`src/rtl/lookahead_mport_ram_pkg.sv`:
```
// ---------------------------------------------------------------------------
// lookahead_mport_ram_pkg
//
// Shared declarations for the lookahead multiport RAM and its bank sub-module.
//   ram_state_t  : power-up sequencing states (RESET -> optional CLEAR -> READY)
//   calc_addr_w  : address width for a given depth, never narrower than 1 bit
// ---------------------------------------------------------------------------
package lookahead_mport_ram_pkg;

    // Power-up sequencing states. CLEAR is only visited when zero-fill is enabled.
    typedef enum logic [1:0] {
        ST_RESET = 2'd0,
        ST_CLEAR = 2'd1,
        ST_READY = 2'd2
    } ram_state_t;

    // A single-word RAM still needs a 1-bit address port so the port lists
    // never collapse to zero width.
    function automatic int calc_addr_w(input int depth);
        int w;
        w = $clog2(depth);
        return (w < 1) ? 1 : w;
    endfunction

endpackage

```
`src/rtl/lookahead_ram_bank.sv`:
```
// ---------------------------------------------------------------------------
// lookahead_ram_bank
//
// One simple dual-port inferred RAM: a single byte-enabled write port and a
// single registered read port, both on clk. A read and a write to the same
// address on the same edge return the OLD word; the parent handles bypass.
// The read register only updates when rd_en is high, so the output holds.
//
// Ports
//   clk      in  : clock, rising edge
//   wr_en    in  : write strobe (caller guarantees wr_addr < DEPTH)
//   wr_addr  in  : write address
//   wr_data  in  : write data
//   wr_be    in  : per-byte write mask
//   rd_en    in  : read strobe (caller guarantees rd_addr < DEPTH)
//   rd_addr  in  : read address
//   rd_data  out : registered read data
// ---------------------------------------------------------------------------
module lookahead_ram_bank
    import lookahead_mport_ram_pkg::*;
#(
    parameter int DATA_WIDTH = 8,
    parameter int DEPTH      = 4,
    localparam int ADDR_W    = calc_addr_w(DEPTH),
    localparam int BE_W      = DATA_WIDTH / 8
)(
    input  logic                  clk,
    input  logic                  wr_en,
    input  logic [ADDR_W-1:0]     wr_addr,
    input  logic [DATA_WIDTH-1:0] wr_data,
    input  logic [BE_W-1:0]       wr_be,
    input  logic                  rd_en,
    input  logic [ADDR_W-1:0]     rd_addr,
    output logic [DATA_WIDTH-1:0] rd_data
);

    logic [DATA_WIDTH-1:0] mem [DEPTH];

    // Byte-lane write. Kept free of reset so the array maps onto block RAM.
    always_ff @(posedge clk) begin
        if (wr_en) begin
            for (int b = 0; b < BE_W; b++) begin
                if (wr_be[b]) begin
                    mem[wr_addr][b*8 +: 8] <= wr_data[b*8 +: 8];
                end
            end
        end
    end

    // Registered read. Non-blocking semantics give read-old-data on a
    // same-edge collision with the write above.
    always_ff @(posedge clk) begin
        if (rd_en) begin
            rd_data <= mem[rd_addr];
        end
    end

endmodule

```
`src/rtl/lookahead_mport_ram.sv`:
```
// ---------------------------------------------------------------------------
// lookahead_mport_ram
//
// Write-first multiport RAM: one byte-enabled write port feeding NUM_RD
// replicated banks, each bank serving one read port with a one-cycle
// registered read. A read that collides with an accepted write on the same
// edge sees the new bytes through a per-port bypass register. Optionally
// zero-fills the whole array after reset before accepting writes.
//
// Ports
//   clk              in  : clock, rising edge
//   reset            in  : synchronous, active-high
//   wr_address       in  : write address (ADDR_W)
//   wr_writedata     in  : write data (DATA_WIDTH)
//   wr_byteenable    in  : per-byte write mask (BE_W)
//   wr_write         in  : write strobe
//   wr_waitrequest   out : high while writes are ignored (reset / clearing)
//   rd_address       in  : port p address at [p*ADDR_W +: ADDR_W]
//   rd_read          in  : per-port read strobe
//   rd_readdata      out : port p data at [p*DATA_WIDTH +: DATA_WIDTH]
//   rd_readdatavalid out : per-port data-valid, one cycle after rd_read
// ---------------------------------------------------------------------------
module lookahead_mport_ram
    import lookahead_mport_ram_pkg::*;
#(
    parameter int DATA_WIDTH     = 8,
    parameter int DEPTH          = 4,
    parameter int NUM_RD         = 1,
    parameter int CLEAR_ON_RESET = 0,
    localparam int ADDR_W        = calc_addr_w(DEPTH),
    localparam int BE_W          = DATA_WIDTH / 8
)(
    input  logic                         clk,
    input  logic                         reset,
    input  logic [ADDR_W-1:0]            wr_address,
    input  logic [DATA_WIDTH-1:0]        wr_writedata,
    input  logic [BE_W-1:0]              wr_byteenable,
    input  logic                         wr_write,
    output logic                         wr_waitrequest,
    input  logic [NUM_RD*ADDR_W-1:0]     rd_address,
    input  logic [NUM_RD-1:0]            rd_read,
    output logic [NUM_RD*DATA_WIDTH-1:0] rd_readdata,
    output logic [NUM_RD-1:0]            rd_readdatavalid
);

    // One extra bit so DEPTH itself is representable for range compares
    // (matters for non-power-of-2 depths where the address can overshoot).
    localparam logic [ADDR_W:0] DEPTH_EXT = (ADDR_W+1)'(DEPTH);

    ram_state_t            state;
    logic [ADDR_W-1:0]     clr_cnt;

    logic                  clearing;
    logic                  wr_in_range;
    logic                  wr_accept;
    logic                  bank_wr_en;
    logic [ADDR_W-1:0]     bank_wr_addr;
    logic [DATA_WIDTH-1:0] bank_wr_data;
    logic [BE_W-1:0]       bank_wr_be;

    // Sequencing FSM. Leaving reset either starts a top-down zero-fill or
    // goes straight to READY. wr_waitrequest is registered alongside the
    // state so it is glitch-free and changes on the same edge as the state.
    always_ff @(posedge clk) begin
        if (reset) begin
            state          <= ST_RESET;
            clr_cnt        <= '0;
            wr_waitrequest <= 1'b1;
        end else begin
            case (state)
                ST_RESET: begin
                    if (CLEAR_ON_RESET != 0) begin
                        state   <= ST_CLEAR;
                        clr_cnt <= ADDR_W'(DEPTH - 1);
                    end else begin
                        state          <= ST_READY;
                        wr_waitrequest <= 1'b0;
                    end
                end
                ST_CLEAR: begin
                    if (clr_cnt == '0) begin
                        state          <= ST_READY;
                        wr_waitrequest <= 1'b0;
                    end else begin
                        clr_cnt <= clr_cnt - ADDR_W'(1);
                    end
                end
                ST_READY: begin
                    state <= ST_READY;
                end
                default: begin
                    state          <= ST_RESET;
                    wr_waitrequest <= 1'b1;
                end
            endcase
        end
    end

    // The shared write bus: the clear engine owns it during CLEAR, otherwise
    // only in-range user writes in READY get through. Out-of-range writes are
    // silently dropped.
    assign clearing     = (state == ST_CLEAR);
    assign wr_in_range  = ({1'b0, wr_address} < DEPTH_EXT);
    assign wr_accept    = (state == ST_READY) && wr_write && wr_in_range;
    assign bank_wr_en   = clearing || wr_accept;
    assign bank_wr_addr = clearing ? clr_cnt : wr_address;
    assign bank_wr_data = clearing ? '0 : wr_writedata;
    assign bank_wr_be   = clearing ? '1 : wr_byteenable;

    // One bank per read port, all receiving the identical write stream so the
    // copies never diverge.
    for (genvar p = 0; p < NUM_RD; p++) begin : g_port
        logic [ADDR_W-1:0]     rd_addr;
        logic                  rd_in_range;
        logic                  rd_accept;
        logic                  bank_rd_en;
        logic                  byp_hit;
        logic [DATA_WIDTH-1:0] bank_q;
        logic                  valid_q;
        logic                  zero_q;
        logic                  byp_q;
        logic [BE_W-1:0]       byp_be_q;
        logic [DATA_WIDTH-1:0] byp_data_q;
        logic [DATA_WIDTH-1:0] byp_mask;
        logic [DATA_WIDTH-1:0] merged;

        assign rd_addr     = rd_address[p*ADDR_W +: ADDR_W];
        assign rd_in_range = ({1'b0, rd_addr} < DEPTH_EXT);
        assign rd_accept   = rd_read[p] && (state != ST_RESET);
        assign bank_rd_en  = rd_accept && rd_in_range;
        assign byp_hit     = rd_accept && wr_accept && (rd_addr == wr_address);

        lookahead_ram_bank #(
            .DATA_WIDTH (DATA_WIDTH),
            .DEPTH      (DEPTH)
        ) u_bank (
            .clk     (clk),
            .wr_en   (bank_wr_en),
            .wr_addr (bank_wr_addr),
            .wr_data (bank_wr_data),
            .wr_be   (bank_wr_be),
            .rd_en   (bank_rd_en),
            .rd_addr (rd_addr),
            .rd_data (bank_q)
        );

        // Per-port side registers captured with each accepted read: the
        // force-zero flag (clearing or out-of-range) and the bypass
        // flag/mask/data. They only move on an accepted read, which together
        // with the bank read register makes rd_readdata hold between reads.
        // zero_q resets high so the output reads 0 before the first read,
        // while the bank register itself is still unknown.
        always_ff @(posedge clk) begin
            if (reset) begin
                valid_q    <= 1'b0;
                zero_q     <= 1'b1;
                byp_q      <= 1'b0;
                byp_be_q   <= '0;
                byp_data_q <= '0;
            end else begin
                valid_q <= rd_accept;
                if (rd_accept) begin
                    zero_q     <= clearing || !rd_in_range;
                    byp_q      <= byp_hit;
                    byp_be_q   <= wr_byteenable;
                    byp_data_q <= wr_writedata;
                end
            end
        end

        // Expand the captured byte mask to bit lanes and overlay the bypassed
        // bytes on top of the old word coming out of the bank.
        always_comb begin
            byp_mask = '0;
            for (int b = 0; b < BE_W; b++) begin
                byp_mask[b*8 +: 8] = {8{byp_q & byp_be_q[b]}};
            end
            merged = zero_q ? '0 : ((bank_q & ~byp_mask) | (byp_data_q & byp_mask));
        end

        assign rd_readdata[p*DATA_WIDTH +: DATA_WIDTH] = merged;
        assign rd_readdatavalid[p]                     = valid_q;
    end

endmodule
```
`config.mk`:
```
export PLATFORM = ihp-sg13g2
export DESIGN_NAME = lookahead_mport_ram
export DESIGN_NICKNAME = d
export VERILOG_FILES = /design/src/rtl/lookahead_mport_ram_pkg.sv /design/src/rtl/lookahead_ram_bank.sv /design/src/rtl/lookahead_mport_ram.sv
export SDC_FILE = /design/constraint.sdc
export NUM_CORES = 1
export LEC_CHECK = 0
export ABC_AREA = 1
export BUFFER_PORTS_ARGS = -buffer_cell sg13g2_buf_2
export CAP_MARGIN = 20
export CORE_UTILIZATION = 36
export CTS_CLUSTER_SIZE = 7
export DETAILED_ROUTE_END_ITERATION = 12
export GPL_TIMING_DRIVEN = 0
export PLACE_DENSITY = 0.6
export SLEW_MARGIN = 25
export SYNTH_ARGS = -nofsm -noshare
export SYNTH_HDL_FRONTEND = slang
export SYNTH_SLANG_ARGS = --single-unit
```
`constraint.sdc`:
```
create_clock -name clk -period 1.3 [get_ports clk]
set_clock_uncertainty 0.2 [all_clocks]
set_input_delay 0 -clock clk [delete_from_list [all_inputs] [get_ports clk]]
set_output_delay 0 -clock clk [all_outputs]
set_load 0.1 [all_outputs]
```
==> results_dict.tcl, run 1 <==
set metrics [dict create \
    status "finished with violations" \
    violations "hold timing" \
    placed_cells_incl_taps 408 \
    drt_pre_antenna_iters 4 \
    timing.final.max_slew_violations 0 \
    place.gp.congestion 0.462 \
    grt_first_pass_wirelength_um 16200 \
    design.core.area_um2 13000 \
    fin_total_pwr_uw 3780 \
    multiInputGateArea_um2 1810 \
    actual_transition_at_the_worst_max_transition_pin_ns 0.229 \
    layout_worst_path_cycle_share_pct 96.4 \
    yosysUniqueCellTypes 18 \
    min_path_type "in2reg" \
    gr-usage-all-layers_pct 6.68 \
    min_period_ns 1.25 \
    drc 0 \
    dieArea_um2 22500 \
    floorplan.initialDensity_pct 36.7 \
    critPathKind "reg2reg" \
    yosys_synthesis_warning_count 1 \
    achievable_frequency_mhz 798 \
    final.setup.worst_slack_ns 0.0464 \
    total_gr_overflow 0 \
    area_delta_synth_final_pct 28.7 \
    final_core_utilization_pct 47.3 \
    clkLatencyLatePin_ns 0.24 \
    unrepaired_setup_endpoints_after_global_routing "true" \
    max-slew-margin-rel_pct 90.9 \
    routedWlPerCell_um 23.6 \
    start_kind "flop" \
    setup_viol 0 \
    cap_viol_max_count 0 \
    irDropWorstVdd_mv 9.38 \
    path_max_fanout 3 \
    drt_iter0_markers 97 \
    via_count 2367 \
    cts_tree "built" \
    p_leak_uw 0.451 \
    syn-instance-count 312 \
    io_pins 27 \
    worst_path_clk_slew_ns 0.06 \
    number_of_antenna_violations_at_the_first_check_in_global_routing 0 \
    wirelength_um 10500 \
    antenna_cells 0 \
    drive_above_1_share_pct 13.3 \
    end_kind "flop" \
    tritoncts.num_buffers 9 \
    floorplan.tapcells 0 \
    via_per_inst 5.33 \
    cts-root-buf "sg13g2_buf_4" \
    final-hold-violation-count 2 \
    number_of_global_route_vias_before_repair 2471 \
    placementRows 30 \
    instances_no_fill 444 \
    die_width_um 150 \
    worst-endpoint-required_ns 1.23 \
    pre_cts_slack_ns -0.187 \
    fillerInstances 809 \
    synth.yosys.seq_area_share_pct 55.6 \
    cts.htree.levels 3 \
    postSynthAreaPerCell_um2 15.3 \
    clockBufferDepth 2 \
    ant_nets 0 \
    combined_area_of_all_synthesized_cells_um2 4760 \
    postSynthRegisterBits 54 \
    timing.hold.ws_ns -0.00559 \
    placement.io_buffers 24 \
    area.sequential_um2 2650 \
    arrival_time_worst_endpoint_ns 1.19 \
    grt_start_max_net_pins 9 \
    place.detailed.hpwl_um 7650 \
    clock_sink_count 54 \
    num-nets-final 461 \
    dieHeight_um 150 \
    number_of_max_fanout_violations_in_the_final_report 0 \
    p_per_area_nw_per_um2 617 \
]
==> cell families after synthesis <==
group | Yosys count | synth area share (%)
AND/OR/NAND/NOR | 141 | 23.9
AO/OA/AOI/OAI | 69 | 13.2
XOR/XNOR | 2 | 0.610
buffers and inverters | 45 | 6.48
other | 1 | 0.152
flip-flops | 54 | 55.6
==> cell usage in the layout (no fill, tap or decap), drive strengths merged <==
cell type and instances:
a21o 1, a21oi 43, buf 72, dfrbpq 54, dlygate4sd3 19, inv 33
nand2 72, nand2b 8, nand3 33, nor2 25, nor2b 1, nor3 2
o21ai 25, tiehi 54, xnor2 2
==> repair_timing <==
| item | 4_1_cts | 5_1_grt |
|---|---|---|
| setup buffers | 1 | 5 |
| pin swaps | 1 | 1 |
| hold buffers | 19 | 0 |
| setup endpoints to repair | 40 | 34 |
| endpoints found under the hold margin | 48 | 0 |
| resized for setup | 18 | 9 |
==> where the power goes <==
group	switching [µW]	internal, µW
Clock	372	260
Sequential	84.5	2560
Combinational	308	199
Total	764	3020
==> critical path, cell delays in order, from the launching register on <==
cell and delay (ns):
sg13g2_dfrbpq_2 0.21, sg13g2_nand2_2 0.08, sg13g2_nor3_2 0.13, sg13g2_nand3_1 0.09, sg13g2_dlygate4sd3_1 0.40, sg13g2_nand2_1 0.04
==> registers in the layout, indices dropped and copies added, names as in the netlist <==
name	count
g_port.u_bank.mem	32
g_port.byp_data_q	8
g_port.u_bank.rd_data	8
g_port.byp_be_q	1
g_port.byp_q	1
g_port.zero_q	1
rd_readdatavalid	1
state	1
wr_waitrequest	1
==> worst paths after layout <==
path                                                 start                          end  slack, ns  depth (start not counted)
worst max-delay path                              state[1]   g_port[0].u_bank.mem[3][2]       0.05                          5
worst min-delay path                         rd_address[0]  g_port[0].u_bank.rd_data[5]     -0.006                          5
worst max register to register                    state[1]   g_port[0].u_bank.mem[3][2]       0.05                          5
worst min register to register  g_port[0].u_bank.mem[3][0]   g_port[0].u_bank.mem[3][0]       0.09                          2
==> metrics by stage <==
stage | area (µm²) | TNS, ns
6_report | 6120 | 0
5_1_grt | 6120 | -0.0555
4_1_cts | 6040 | -0.000188
3_5_place_dp | 5500 | -2.48
3_3_place_gp | 5360 | -0.765
2_1_floorplan | 5140 | -0.213
==> synthesized netlist by cell type <==
cell type         n  area share, %
sg13g2_nand2_1   66             10
sg13g2_nor2_1    25            3.8
sg13g2_nor2b_1    1           0.19
sg13g2_nand2_2    6            1.4
sg13g2_a21o_1     1           0.27
sg13g2_nor3_2     2           0.69
sg13g2_tiehi      1           0.15
sg13g2_inv_1     30            3.4
sg13g2_nand3_1   33            6.3
sg13g2_o21ai_1   25            4.8
sg13g2_buf_8      2           0.99
sg13g2_nand2b_1   8            1.5
sg13g2_xnor2_1    2           0.61
sg13g2_buf_2      2           0.38
sg13g2_dfrbpq_1  54             56
sg13g2_buf_1     10            1.5
sg13g2_a21oi_1   43            8.2
sg13g2_inv_2      1           0.15
==> final cells by class <==
type	instances	area share [%]
Buffer	14	2.25
Clock buffer	9	2.13
Clock inverter	2	0.178
Inverter	31	2.79
Multi-Input combinational cell	212	29.6
Sequential cell	54	43.2
Tie cell	54	6.40
Timing Repair Buffer	68	13.4
==> routing by layer <==
metal	routed length [µm]	part of all wire (%)	GRT usage, %	vias up
Metal3	4510	43	10.3	27
Metal4	182	1.7	0	0
Metal2	5790	55	17.2	1072
Metal1	-	-	-	1268
Metal5	0	0	0	-
No activity file was read; power rests on OpenSTA's default activity.
==> run 2: changes to the inputs <==
Clock period 1.3 ns to 1.2 ns, I/O delays scaled along.
==> results_dict.tcl, run 2 (synthesis gave the netlist of run 1 again) <==
set metrics [dict create \
    status "finished with violations" \
    violations "hold timing, setup timing" \
    ant_nets 0 \
    antenna_cells 0 \
    via_count 2423 \
    timing.rr.end "g_port[0].u_bank.mem[1][7]" \
    grt_start_max_net_pins 9 \
    max-slew-margin-rel_pct 90.6 \
    worst_r2r_path_depth 8 \
    final.setup.worst_slack_ns -0.00729 \
    placementRows 30 \
    cts_tree "built" \
    cap_viol_max_count 0 \
    area.sequential_um2 2650 \
    achievable_frequency_mhz 828 \
    multiInputGateArea_um2 1910 \
    io_pins 27 \
    hold_depth 5 \
    fin_total_pwr_uw 4180 \
    via_per_inst 5.29 \
    number_of_global_route_vias_before_repair 2499 \
    final-hold-violation-count 2 \
    gr-usage-all-layers_pct 6.80 \
    design.core.area_um2 13000 \
    layout_worst_path_cycle_share_pct 101 \
    irDropWorstVdd_mv 10.2 \
    p_leak_uw 0.439 \
    timing.final.max_slew_violations 0 \
    min_period_ns 1.21 \
    dieHeight_um 150 \
    worst_r2r_startpoint "state[1]" \
    clockBufferDepth 2 \
    placement.io_buffers 24 \
    worst-endpoint-required_ns 1.13 \
    floorplan.tapcells 0 \
    critical-path-max-stage-delay_ns 0.21 \
    place.gp.congestion 0.462 \
    number_of_max_fanout_violations_in_the_final_report 0 \
    critPathKind "reg2reg" \
    path_max_fanout 4 \
    fillerInstances 771 \
    fin_area_um2 6550 \
    clock_sink_count 54 \
    hold-path-endpoint "g_port[0].u_bank.rd_data[7]" \
    setup_viol 2 \
    clkLatencyLatePin_ns 0.24 \
    start_kind "flop" \
    timing.reg2reg.setup_slack_ns -0.007 \
    cts.htree.levels 3 \
    detailed_place.area_um2 5500 \
    total_gr_overflow 0 \
    drt_pre_antenna_iters 4 \
    grt_first_pass_wirelength_um 16500 \
    unrepaired_setup_endpoints_after_global_routing "true" \
    tritoncts.num_buffers 9 \
    end_kind "flop" \
    largest-register "g_port.u_bank.mem" \
    cts-root-buf "sg13g2_buf_4" \
    mostFrequentLayoutCells "sg13g2_tiehi, sg13g2_dfrbpq_1, sg13g2_nand2_1" \
    critical-path-slowest-cell "sg13g2_dfrbpq_2" \
    wirelength_um 10800 \
    num-nets-final 475 \
    registers_with_the_most_flip_flops "g_port.u_bank.mem: 32 flops, g_port.byp_data_q: 8 flops, g_port.u_bank.rd_data: 8 flops" \
    drt_iter0_markers 124 \
    worst_path_clk_slew_ns 0.06 \
    worstPathCellList "nand2_2 > nor3_2 > buf_8 > buf_1 > nand2_2 > buf_2 > nand2_1 > nand2_1" \
    layout_commonest_cell "sg13g2_tiehi" \
    timing.hold.ws_ns -0.00716 \
    fin_tns_setup_ns -0.00746 \
    actual_transition_at_the_worst_max_transition_pin_ns 0.235 \
    area_delta_synth_final_pct 37.6 \
    pre_cts_slack_ns -0.287 \
    place.detailed.hpwl_um 7650 \
    dieArea_um2 22500 \
    largest_reg_flops 32 \
    drive_above_1_share_pct 21.8 \
    drc 0 \
    floorplan.initialDensity_pct 36.7 \
    min_path_type "in2reg" \
    timing.hold.worst.start "rd_address[0]" \
    arrival_time_worst_endpoint_ns 1.14 \
    die_width_um 150 \
    p_per_area_nw_per_um2 638 \
    routedWlPerCell_um 23.5 \
    number_of_antenna_violations_at_the_first_check_in_global_routing 0 \
]
[run 2: timing repair]
item                       4_1_cts  5_1_grt
setup endpoints to repair       51       45
gates resized for setup         36       46
setup buffers                   10       15
pin swaps                        6       14
hold endpoints to repair        48        0
hold buffers                    16        0
cloned                           0        0
[run 2: critical path, delay by kind of cell (launching register included)]
family	cells	cell delay [ns]
flops	1	0.21
simple gates	5	0.38
buf+inv	3	0.32
[run 2: worst max path at each step]
stage                    start                          to  slack (ns)  cells after the start
2_1_floorplan  g_port[0].byp_q              rd_readdata[5]       -0.14                      4
4_1_cts               state[1]  g_port[0].u_bank.mem[0][2]       -0.03                      7
5_1_grt               state[1]  g_port[0].u_bank.mem[0][4]       -0.07                      8
6_report              state[1]  g_port[0].u_bank.mem[1][7]      -0.007                      8
3_5_place_dp          state[1]  g_port[0].u_bank.mem[0][4]       -0.29                      7
3_3_place_gp          state[1]  g_port[0].u_bank.mem[0][7]       -0.14                      5
[run 2: through the flow]
step / hold slack, ns / cells / utilization, %
3_5_place_dp: -0.0534 / 408 / 42.5
2_1_floorplan: -0.147 / 365 / -
3_3_place_gp: -0.0540 / 389 / 41.4
6_report: -0.00716 / 458 / 50.5
5_1_grt: 0.0181 / 458 / 50.5
4_1_cts: 0.0000836 / 444 / 47.5
[run 2: layout make-up]
cell class              count  area share (%)
flip-flops and latches     54            40.5
multi-input cells         212            29.2
repair buffers             82            16.9
tie cells                  54            5.99
plain buffers              14            2.69
inverters                  31            2.63
clock buffers               9            2.00
clock inverters             2           0.166
[run 2: routing by layer]
metal / share of wire (%) / vias up / wire [µm] / track usage, %
Metal4: 3.5 / 0 / 374 / 0
Metal1: - / 1294 / - / -
Metal5: 0 / - / 0 / 0
Metal2: 55 / 1080 / 5880 / 17.6
Metal3: 42 / 49 / 4530 / 10.4
[run 2: where the power goes]
part           switching [µW]  internal (µW)
sequential                105           2770
clock                     407            282
combinational             348            262
total                     861           3310
